### src/rtl/fetch_unit_if.sv
// Instruction-memory read channel between the fetch stage (master) and imem (slave).
// One request at a time: req/ready handshake for the address, data_valid for the return.
interface fetch_unit_if;
  logic        read_req;
  logic [31:0] addr;
  logic        read_ready;
  logic [31:0] read_data;
  logic        read_data_valid;

  modport master (
    output read_req,
    output addr,
    input  read_ready,
    input  read_data,
    input  read_data_valid
  );

  modport slave (
    input  read_req,
    input  addr,
    output read_ready,
    output read_data,
    output read_data_valid
  );
endinterface

### src/rtl/fetch_unit.sv
// Instruction fetch stage: holds the PC, issues one imem read at a time and presents
// the fetched word to decode; redirects restart fetch and drop any stale in-flight read.
module fetch_unit #(
  parameter logic [31:0] RESET_PC  = 32'h0000_0000,
  parameter logic [31:0] NOP_INSTR = 32'h0000_0013
) (
  input  logic                clk,
  input  logic                reset,
  input  logic                stall,
  input  logic                redirect,
  input  logic [31:0]         redirect_pc,
  fetch_unit_if.master        imem,
  output logic [31:0]         instr,
  output logic [31:0]         pc,
  output logic                instr_valid
);

  localparam logic [1:0] ST_REQ  = 2'd0;
  localparam logic [1:0] ST_WAIT = 2'd1;
  localparam logic [1:0] ST_HOLD = 2'd2;

  localparam logic [31:0] RESET_PC_ALIGNED = RESET_PC & 32'hFFFF_FFFC;

  logic [1:0]  state_q, state_d;
  logic [31:0] pc_q, pc_d;
  logic [31:0] instr_q, instr_d;
  logic        instr_valid_q, instr_valid_d;
  logic        kill_q, kill_d;
  logic [31:0] target_pc;

  assign target_pc = redirect_pc & 32'hFFFF_FFFC;

  always_comb begin
    state_d       = state_q;
    pc_d          = pc_q;
    instr_d       = instr_q;
    instr_valid_d = instr_valid_q;
    kill_d        = kill_q;
    case (state_q)
      ST_REQ: begin
        // Changing the address here is safe: an unaccepted request has no memory side effect.
        if (redirect) pc_d = target_pc;
        if (imem.read_ready) begin
          state_d = ST_WAIT;
          kill_d  = redirect;
        end
      end
      ST_WAIT: begin
        if (imem.read_data_valid) begin
          if (kill_q || redirect) begin
            kill_d  = 1'b0;
            state_d = ST_REQ;
            if (redirect) pc_d = target_pc;
          end else begin
            instr_d       = imem.read_data;
            instr_valid_d = 1'b1;
            state_d       = ST_HOLD;
          end
        end else if (redirect) begin
          pc_d   = target_pc;
          kill_d = 1'b1;
        end
      end
      ST_HOLD: begin
        if (redirect) begin
          pc_d          = target_pc;
          instr_valid_d = 1'b0;
          state_d       = ST_REQ;
        end else if (!stall) begin
          pc_d          = pc_q + 32'd4;
          instr_valid_d = 1'b0;
          state_d       = ST_REQ;
        end
      end
      default: state_d = ST_REQ;
    endcase
  end

  always_ff @(posedge clk) begin
    if (reset) begin
      state_q       <= ST_REQ;
      pc_q          <= RESET_PC_ALIGNED;
      instr_q       <= NOP_INSTR;
      instr_valid_q <= 1'b0;
      kill_q        <= 1'b0;
    end else begin
      state_q       <= state_d;
      pc_q          <= pc_d;
      instr_q       <= instr_d;
      instr_valid_q <= instr_valid_d;
      kill_q        <= kill_d;
    end
  end

  assign imem.read_req = (state_q == ST_REQ);
  assign imem.addr     = pc_q;
  assign pc            = pc_q;
  assign instr_valid   = instr_valid_q;
  assign instr         = instr_valid_q ? instr_q : NOP_INSTR;

endmodule

### src/flat_wrapper.sv
// flat-port wrapper written by rule: the top's interface ports become plain ports
module fetch_unit_flat 
#(
  parameter logic [31:0] RESET_PC  = 32'h0000_0000,
  parameter logic [31:0] NOP_INSTR = 32'h0000_0013
)
  (clk, reset, stall, redirect, redirect_pc, instr, pc, instr_valid, imem_read_req, imem_addr, imem_read_ready, imem_read_data, imem_read_data_valid);
  fetch_unit_if imem_i ();
  input  logic clk;
  input  logic reset;
  input  logic stall;
  input  logic redirect;
  input  logic [31:0] redirect_pc;
  output logic [31:0] instr;
  output logic [31:0] pc;
  output logic instr_valid;
  output wire logic [$bits(imem_i.read_req)-1:0] imem_read_req;
  output wire logic [$bits(imem_i.addr)-1:0] imem_addr;
  input wire logic [$bits(imem_i.read_ready)-1:0] imem_read_ready;
  input wire logic [$bits(imem_i.read_data)-1:0] imem_read_data;
  input wire logic [$bits(imem_i.read_data_valid)-1:0] imem_read_data_valid;
  assign imem_read_req = imem_i.read_req;
  assign imem_addr = imem_i.addr;
  assign imem_i.read_ready = imem_read_ready;
  assign imem_i.read_data = imem_read_data;
  assign imem_i.read_data_valid = imem_read_data_valid;
  fetch_unit #(.RESET_PC(RESET_PC), .NOP_INSTR(NOP_INSTR)) u_core (.clk(clk), .reset(reset), .stall(stall), .redirect(redirect), .redirect_pc(redirect_pc), .imem(imem_i), .instr(instr), .pc(pc), .instr_valid(instr_valid));
endmodule
### config.mk
export PLATFORM = ihp-sg13g2
export DESIGN_NAME = fetch_unit_flat
export DESIGN_NICKNAME = d
export VERILOG_FILES = /design/src/rtl/fetch_unit_if.sv /design/src/rtl/fetch_unit.sv /design/src/flat_wrapper.sv
export SDC_FILE = /design/constraint.sdc
export NUM_CORES = 1
export LEC_CHECK = 0
export ABC_AREA = 1
export ABC_CLOCK_PERIOD_IN_PS = 3700
export BUFFER_PORTS_ARGS = -buffer_cell sg13g2_buf_4
export CAP_MARGIN = 0
export CORE_UTILIZATION = 51
export CTS_CLUSTER_DIAMETER = 100
export DETAILED_ROUTE_END_ITERATION = 16
export PLACE_DENSITY = 0.95
export SETUP_SLACK_MARGIN = 0.05
export SYNTH_ARGS = -nofsm -noshare
export SYNTH_HDL_FRONTEND = slang
export SYNTH_SLANG_ARGS = --single-unit
export TNS_END_PERCENT = 50
### constraint.sdc
create_clock -name clk -period 3.7 [get_ports clk]
set_clock_uncertainty 0.1 [all_clocks]
set_input_delay 0.555 -clock clk [delete_from_list [all_inputs] [get_ports clk]]
set_output_delay 0.555 -clock clk [all_outputs]
set_load 0.05 [all_outputs]
==> reports/results.ini, run 1 <==
[power_and_ir_drop]
switchingPower_uw = 385
clock_power_share_pct = 30.3
p_comb_share_pct = 13.6
internal-power_mw = 1.44
pwr-share-seq_pct = 56.1
netSwitchingFraction_pct = 21.1
p_leak_nw = 278
powerDensity_nw_per_um2 = 182
p_total_mw = 1.82
ir_worst_vdd_mv = 3.72

[detailed_routing]
routed.top_layer = Metal4
avgRoutedWirePerCell_um = 22.9
wirelength_mm = 17.1
drc = 0
vias_per_cell = 5.27
drt_iter0_drc = 254
metal2Wirelength_mm = 10.2
wl_metal4_um = 731
vias = 3928
drtPass1Iterations = 5
wl_metal3_mm = 6.10
ant_nets = 0

[sta]
drv_fanout = 1
min_period_ns = 3.20
whs_ns = 0.187
maxSlewHeadroom_pct = 88.4
final-setup-viol-count = 0
rsz0062_at_grt = false
hold_violations = 0
maxSlewViolCount = 0
fin_crit_sh_pct = 86.6
max_freq_ghz = 0.312
finalSetupTns_ns = 0
tightest_slew_ns = 0.291

[worst_setup_path]
endpoint_kind = flop
critPathKind = flop to flop
startpoint_type = flop
worst-path-max-fanout = 5
required_ns = 3.80
crit_arrival_ns = 3.31

[synthesis]
syn_inst = 510
synthFlopType = dfrbpq_1
post_synth.cell_area_avg_um2 = 13.7
ys_types = 24
syn-cell-area_um2 = 6970
yosys_warnings = 1
ys_ff_latch = 66
synth_seq_area_share_pct = 46.4
synth_largest_area_cell = dfrbpq_1
synth_top_area_share_pct = 46.4
synth_top_cells_by_count = inv_1, a21oi_1, nand2_1, dfrbpq_1, o21ai_1
synth_most_common_cell = inv_1
synth_area_leaders = dfrbpq_1, a21oi_1, o21ai_1, nand2_1, inv_1

[status]
violations = max-fanout violations
outcome = complete, but fails checks

[placement]
portBuffers = 161
dp_hpwl_mm = 14.2
routabilityCongestion = 0.547
dp.cells = 714

[clocking]
numCtsBuffers = 17
clock_latency_ns = 0.33
cts_sinks = 66
htreeDepth = 4
ctsLongestPathBuffers = 2
cts.clk_slew.worst_paths_ns = 0.03
cts-root-buf = buf_4
postCtsHoldBufs = 0
cts.repair.resized = 0
cts_tree = done
cts_setup_buffers = 0

[finish]
nets = 803
fillers = 586
instances_no_fill = 745
final_core_util_pct = 75.8
n_antenna_cell = 0
syn_to_final_growth_pct = 43.9
drive_above_1_share_pct = 25.2

[floorplan]
dieArea_um2 = 23100
io_pins = 168
core_area_um2 = 13200
die_h_um = 152
fp-row-count = 30
initial_core_util_pct = 52.7
nWellTaps = 0
die_w_um = 152

[job]
maxCapViolCount = 0

[global_route]
gr-total-overflow = 0
antenna_found_initial = 0
grt_start_max_net_pins = 17
grtUsageTotal_pct = 10.1
grt_pass1_wl_mm = 26.6
grt_pass1_vias = 3840

[min_path]
hp-class = flop to flop

==> worst max-delay path, cell delays in order (launching register included) <==
cell and delay, ns:
dfrbpq_1 0.23, nand2_2 0.09, nor3_2 0.11, nand4_1 0.24, nor3_2 0.21, nand4_1 0.27, nor3_2 0.22, nand4_1 0.27
nor3_2 0.20, nand3_1 0.25, nor3_2 0.17, nand3_1 0.25, nor3_2 0.17, nand3_1 0.11, nand3_1 0.07, nand2_1 0.07
a21oi_2 0.06
==> final timing paths <==
kind	startpoint	endpoint	slack (ns)	cells after the start
worst max-delay path	u_core.imem.addr[3]$_SDFFE_PP0P_	u_core.imem.addr[31]$_SDFFE_PP0P_	0.50	16
worst min-delay path	u_core.instr_q[2]$_SDFFE_PP0P_	u_core.instr_q[2]$_SDFFE_PP0P_	0.19	2
worst max register to register	u_core.imem.addr[3]$_SDFFE_PP0P_	u_core.imem.addr[31]$_SDFFE_PP0P_	0.50	16
worst min register to register	u_core.instr_q[2]$_SDFFE_PP0P_	u_core.instr_q[2]$_SDFFE_PP0P_	0.19	2
==> flip-flops by register name, summed over array words and instances, names as in the netlist <==
name,cells
u_core.instr_q,32
u_core.instr_valid,1
u_core.state_q,2
u_core.kill_q,1
u_core.imem.addr,30
==> metal layers <==
metal | vias to the layer above | GRT usage [%]
Metal1 | 2044 | -
Metal4 | 0 | 0.196
Metal3 | 128 | 12.6
Metal5 | - | 0
Metal2 | 1756 | 30.0
==> final cells by class <==
cell class / count / area [um2] / share of cell area (%)
timing repair buffer: 199 / 2610 / 26.0
sequential: 66 / 3230 / 32.2
inverter: 89 / 486 / 4.85
clock buffer: 17 / 392 / 3.91
multi-input combinational: 290 / 2720 / 27.1
clock inverter: 14 / 76.2 / 0.760
tie: 70 / 508 / 5.06
==> power groups by stage <==
| stage | clock network (mW) | logic (mW) | registers, mW |
|---|---|---|---|
| floorplan | 0 | 0.116 | 1.06 |
| global placement | 0 | 0.239 | 1.03 |
| detailed placement | 0 | 0.245 | 1.03 |
| CTS | 0.566 | 0.246 | 1.02 |
| global route | 0.597 | 0.264 | 1.03 |
| finish | 0.552 | 0.247 | 1.02 |
==> cell families after synthesis <==
logic type | synth area share, %
buffers and inverters | 14.3
other | 0.208
DFF | 46.4
AOI/OAI and AO/OA | 22.6
xor gates and xnor gates | 2.29
and+or+nand+nor | 14.2
==> metrics by stage <==
step / instance area, um2 / worst slack (ns)
after floorplan: 7460 / 0.898
after detailed placement: 9560 / 0.524
final: 10000 / 0.496
after CTS: 10000 / 0.492
after global routing: 10000 / 0.185
after global placement: 9560 / 0.730
==> placed cells by master, fill, tap and decap left out, types with 4 or more instances in the layout <==
cell type and instances:
tielo 4, nand3_1 11, buf_4 162, buf_8 16, nand2_1 68, nand4_1 4
nand2b_1 15, nor3_2 7, xnor2_1 9, a21o_1 19, a21oi_1 71, buf_1 38
a221oi_1 7, dfrbpq_1 66, inv_1 102, o21ai_1 63, tiehi 66, nor2_1 9
(Power assumes the default switching activity.)
==> inputs of run 2 (changes only) <==
--- a/config.mk
+++ b/config.mk
@@ -6,7 +6,7 @@
 export NUM_CORES = 1
 export LEC_CHECK = 0
 export ABC_AREA = 1
-export ABC_CLOCK_PERIOD_IN_PS = 3700
+export ABC_CLOCK_PERIOD_IN_PS = 3300
 export BUFFER_PORTS_ARGS = -buffer_cell sg13g2_buf_4
 export CAP_MARGIN = 0
 export CORE_UTILIZATION = 51
==> constraint.sdc (replaced) <==
create_clock -name clk -period 3.3 [get_ports clk]
set_clock_uncertainty 0.1 [all_clocks]
set_input_delay 0.495 -clock clk [delete_from_list [all_inputs] [get_ports clk]]
set_output_delay 0.495 -clock clk [all_outputs]
set_load 0.05 [all_outputs]
==> reports/results.ini, run 2 (same netlist as run 1, synthesis figures left out) <==
[detailed_routing]
drt_iter0_drc = 306
wirelength_mm = 17.2
drc = 0
drtPass1Iterations = 4
ant_nets = 0
vias = 3976
vias_per_cell = 5.27
avgRoutedWirePerCell_um = 22.9

[sta]
tightest_slew_ns = 0.276
hold_violations = 0
finalSetupTns_ns = 0
maxSlewViolCount = 0
final-setup-viol-count = 0
min_period_ns = 3.01
drv_fanout = 1
max_freq_ghz = 0.332
maxSlewHeadroom_pct = 89.0
fin_crit_sh_pct = 91.2
rsz0062_at_grt = false

[floorplan]
die_h_um = 152
core_area_um2 = 13200
fp-row-count = 30
dieArea_um2 = 23100
io_pins = 168
initial_core_util_pct = 52.7
die_w_um = 152
nWellTaps = 0

[finish]
final_cell_mix = buf_4, inv_1, a21oi_1
final_common_cell = buf_4
drive_above_1_share_pct = 25.3
syn_to_final_growth_pct = 45.1
largest_reg_flops = 32
final_core_util_pct = 76.5
top_register = u_core.instr_q
n_antenna_cell = 0
nets = 812

[clocking]
cts_setup_buffers = 0
cts-root-buf = buf_4
postCtsHoldBufs = 0
cts.repair.resized = 0
cts_tree = done
cts.clk_slew.worst_paths_ns = 0.03
numCtsBuffers = 17
ctsLongestPathBuffers = 2
clock_latency_ns = 0.33
cts_sinks = 66
htreeDepth = 4

[worst_setup_path]
crit_arrival_ns = 3.11
crit_path_top_delay_cell = nand4_1
required_ns = 3.40
worst-path-max-fanout = 5
startpoint_type = flop
cp_cell_sequence = nand2_2 > nor3_2 > nand4_1 > buf_2 > nor3_2 > nand4_1 > nor3_2 > nand4_1 > nor3_2 > nand3_1 > buf_4 > nor3_2 > nand3_1 > buf_4 > nor3_2 > nand2b_1 > nand3_1 > nand2b_1 > a21oi_1
cpLargestDelayFamily = simple AND/OR/NAND/NOR gates
cp_num_buf_inv = 3
crit_path_max_incr_delay_ns = 0.26
endpoint_kind = flop
critPathKind = flop to flop
cp_common_cell = nor3_2

[placement]
routabilityCongestion = 0.544
dp_hpwl_mm = 14.2
portBuffers = 161

[global_route]
gr-total-overflow = 0
grt_pass1_vias = 3892
grt_pass1_wl_mm = 26.9
grtUsageTotal_pct = 10.2
antenna_found_initial = 0
grt_start_max_net_pins = 17

[job]
maxCapViolCount = 0

[power_and_ir_drop]
p_leak_nw = 273
netSwitchingFraction_pct = 21.0
ir_worst_vdd_mv = 4.78
clock_power_share_pct = 30.2
pwr-share-seq_pct = 56.2
internal-power_mw = 1.61
powerDensity_nw_per_um2 = 202
p_comb_share_pct = 13.6
switchingPower_uw = 429

[min_path]
hp-class = flop to flop

[status]
outcome = complete, but fails checks
violations = max-fanout violations

[run 2: tightest hold or removal path, stage by stage, from the launching register on]
cell and delay [ns]:
dfrbpq_1 0.18, inv_1 0.03, a21oi_1 0.05
[run 2: power by group through the flow]
stage	sequential (mW)	clock [mW]	combinational, mW
final	1.15	0.617	0.277
after global routing	1.15	0.669	0.298
after CTS	1.15	0.627	0.276
after detailed placement	1.16	0	0.275
after global placement	1.15	0	0.269
after floorplan	1.18	0	0.130
[run 2: cell type report]
type                       instances  area, um2
multi-input combinational        290       2720
sequential                        66       3230
clock buffer                      17        392
tie                               70        508
timing repair buffer             208       2690
inverter                          89        486
fill                             598       3110
clock inverter                    14       76.2
[run 2: metal layers]
metal,part of all wire [%],routed length (um),GRT usage (%)
Metal2,60,10400,30.1
Metal3,35,6100,12.4
Metal5,0.075,13,0
Metal4,4.4,766,0.511
[run 2: final timing paths]
path / cells after the start / start / to / slack (ns)
hold / removal: 2 / u_core.instr_q[28]$_SDFFE_PP0P_ / u_core.instr_q[28]$_SDFFE_PP0P_ / 0.19
hold reg to reg: 2 / u_core.instr_q[28]$_SDFFE_PP0P_ / u_core.instr_q[28]$_SDFFE_PP0P_ / 0.19
setup / recovery: 19 / u_core.imem.addr[2]$_SDFFE_PP0P_ / u_core.imem.addr[30]$_SDFFE_PP0P_ / 0.29
setup reg to reg: 19 / u_core.imem.addr[2]$_SDFFE_PP0P_ / u_core.imem.addr[30]$_SDFFE_PP0P_ / 0.29
[run 2: metrics by stage]
step | hold WS, ns | setup slack, ns | instance area, um2 | instances | total power, mW
after floorplan | 0.165 | 0.498 | 7460 | 578 | 1.32
after global placement | 0.176 | 0.345 | 9570 | 715 | 1.42
after detailed placement | 0.179 | 0.102 | 9570 | 715 | 1.43
after CTS | 0.189 | 0.0748 | 10000 | 746 | 2.05
after global routing | 0.205 | 0.0201 | 10100 | 754 | 2.12
final | 0.188 | 0.290 | 10100 | 754 | 2.04
==> inputs of run 3 (changes only) <==
--- a/config.mk
+++ b/config.mk
@@ -5,14 +5,14 @@
 export SDC_FILE = /design/constraint.sdc
 export NUM_CORES = 1
 export LEC_CHECK = 0
-export ABC_AREA = 1
 export ABC_CLOCK_PERIOD_IN_PS = 3300
 export BUFFER_PORTS_ARGS = -buffer_cell sg13g2_buf_4
 export CAP_MARGIN = 0
-export CORE_UTILIZATION = 51
+export CORE_UTILIZATION = 52
 export CTS_CLUSTER_DIAMETER = 100
 export DETAILED_ROUTE_END_ITERATION = 16
 export PLACE_DENSITY = 0.95
+export RECOVER_POWER = 25
 export SETUP_SLACK_MARGIN = 0.05
 export SYNTH_ARGS = -nofsm -noshare
 export SYNTH_HDL_FRONTEND = slang
==> reports/results.ini, run 3 <==
[status]
outcome = complete, but fails checks
violations = max-fanout violations

[sta]
finalSetupTns_ns = 0
final-setup-viol-count = 0
whs_ns = 0.202
maxSlewViolCount = 0
maxSlewHeadroom_pct = 75.3
drv_fanout = 1
rsz0062_at_grt = false
fin_crit_sh_pct = 59.7
hold_violations = 0
setup_slack_ns = 1.33
max_freq_ghz = 0.508
tightest_slew_ns = 0.618
min_period_ns = 1.97

[synthesis]
synth_most_common_cell = nand2_1
ys_types = 29
synth_top_area_share_pct = 43.5
synthFlopType = dfrbpq_1
syn-cell-area_um2 = 7430
synth_largest_area_cell = dfrbpq_1
ys_ff_latch = 66
post_synth.cell_area_avg_um2 = 13.8
synth_top_cells_by_count = nand2_1, buf_1, a21oi_1, dfrbpq_1, and2_1
synth_seq_area_share_pct = 43.5
syn_inst = 539
synth_area_leaders = dfrbpq_1, nand2_1, a21oi_1, buf_1, and2_1
yosys_warnings = 1

[finish]
top_register = u_core.instr_q
nets = 829
final_cell_mix = buf_4, buf_1, nand2_1
drive_above_1_share_pct = 18.3
n_antenna_cell = 0
regArea_um2 = 3230
fillers = 642
final_common_cell = buf_4
final_core_util_pct = 73.1
syn_to_final_growth_pct = 37.2
multi_input_area_um2 = 3450
largest_reg_flops = 32

[worst_setup_path]
crit_arrival_ns = 2.07
startpoint_type = flop
crit_path_top_delay_cell = nor4_1
worstReg2RegStart = u_core.imem.addr[5]$_SDFFE_PP0P_
crit_path_max_incr_delay_ns = 0.51
endpoint_kind = flop
required_ns = 3.40
critPathKind = flop to flop
worst-path-max-fanout = 8
cp_cell_sequence = nand3_1 > nor4_1 > buf_1 > nand3b_1 > mux2_1 > o21ai_1
cp-startpoint = u_core.imem.addr[5]$_SDFFE_PP0P_

[global_route]
antenna_found_initial = 0
grtUsageTotal_pct = 11.1
grt_pass1_wl_mm = 30.3
grt_start_max_net_pins = 17
gr-total-overflow = 0
grt_pass1_vias = 4456

[floorplan]
fp-row-count = 31
die_h_um = 155
nWellTaps = 0
die_w_um = 155
io_pins = 168
initial_core_util_pct = 53.3
dieArea_um2 = 23900
core_area_um2 = 13900

[clocking]
htreeDepth = 4
cts.clk_slew.worst_paths_ns = 0.03
ctsLongestPathBuffers = 2
cts_setup_buffers = 0
numCtsBuffers = 17
cts-root-buf = buf_4
clock_latency_ns = 0.33
cts.repair.resized = 0
postCtsHoldBufs = 0
cts_sinks = 66
cts_tree = done

[min_path]
hp-class = flop to flop
min-delay-start = u_core.instr_q[3]$_SDFFE_PP0P_

[detailed_routing]
wirelength_mm = 19.4
vias_per_cell = 5.76
avgRoutedWirePerCell_um = 25.1
drc = 0
drt_iter0_drc = 368
ant_nets = 0
drtPass1Iterations = 4
vias = 4444

[job]
maxCapViolCount = 0

[power_and_ir_drop]
p_leak_nw = 306
ir_worst_vdd_mv = 4.58
powerDensity_nw_per_um2 = 200

[placement]
dp_hpwl_mm = 15.7
pre_cts_ws_ns = 1.24
portBuffers = 161
routabilityCongestion = 0.599

## run 3: critical path: cells and delay by family (launching register included)
kind / cells / cell delay (ns)
compound gates: 1 / 0.06
flops: 1 / 0.27
buf+inv: 1 / 0.27
simple gates: 3 / 0.96
mux: 1 / 0.18
## run 3: cell families after synthesis
logic type             synth area share, %
AO/OA/AOI/OAI                         16.0
buffers and inverters                 9.84
flip-flops                            43.5
multiplexers                          2.20
other                                0.195
AND/OR/NAND/NOR                       28.2
## run 3: area by class of cell
type                       instances  area share (%)
inverter                          19            1.01
clock buffer                      17            3.84
clock inverter                    14           0.747
tie                               70            4.98
timing repair buffer             212            23.8
sequential                        66            31.7
multi-input combinational        373            33.9
## run 3: path summary, 6_finish.rpt
path	end	slack [ns]	depth (start not counted)
worst max register to register	u_core.imem.addr[22]$_SDFFE_PP0P_	1.33	6
worst min register to register	u_core.instr_q[3]$_SDFFE_PP0P_	0.20	2
worst min-delay path	u_core.instr_q[3]$_SDFFE_PP0P_	0.20	2
worst max-delay path	u_core.imem.addr[22]$_SDFFE_PP0P_	1.33	6
## run 3: where the power goes
part,switching [mW],internal (mW)
clock network,0.244,0.377
registers,0.0278,1.12
logic,0.175,0.0984
## run 3: per-stage QoR
stage	cell area [um2]	total power, mW	cells
floorplan	7930	1.33	607
global placement	10000	1.44	740
detailed placement	10000	1.45	740
CTS	10500	2.07	771
global route	10200	2.11	771
finish	10200	2.04	771
## run 3: layer usage
| metal | global-route usage [%] | vias to the layer above | routed length [um] |
|---|---|---|---|
| Metal1 | - | 2239 | - |
| Metal2 | 28.9 | 2002 | 9940 |
| Metal3 | 16.7 | 203 | 8390 |
| Metal4 | 0.384 | 0 | 1030 |
| Metal5 | 0 | - | 0 |
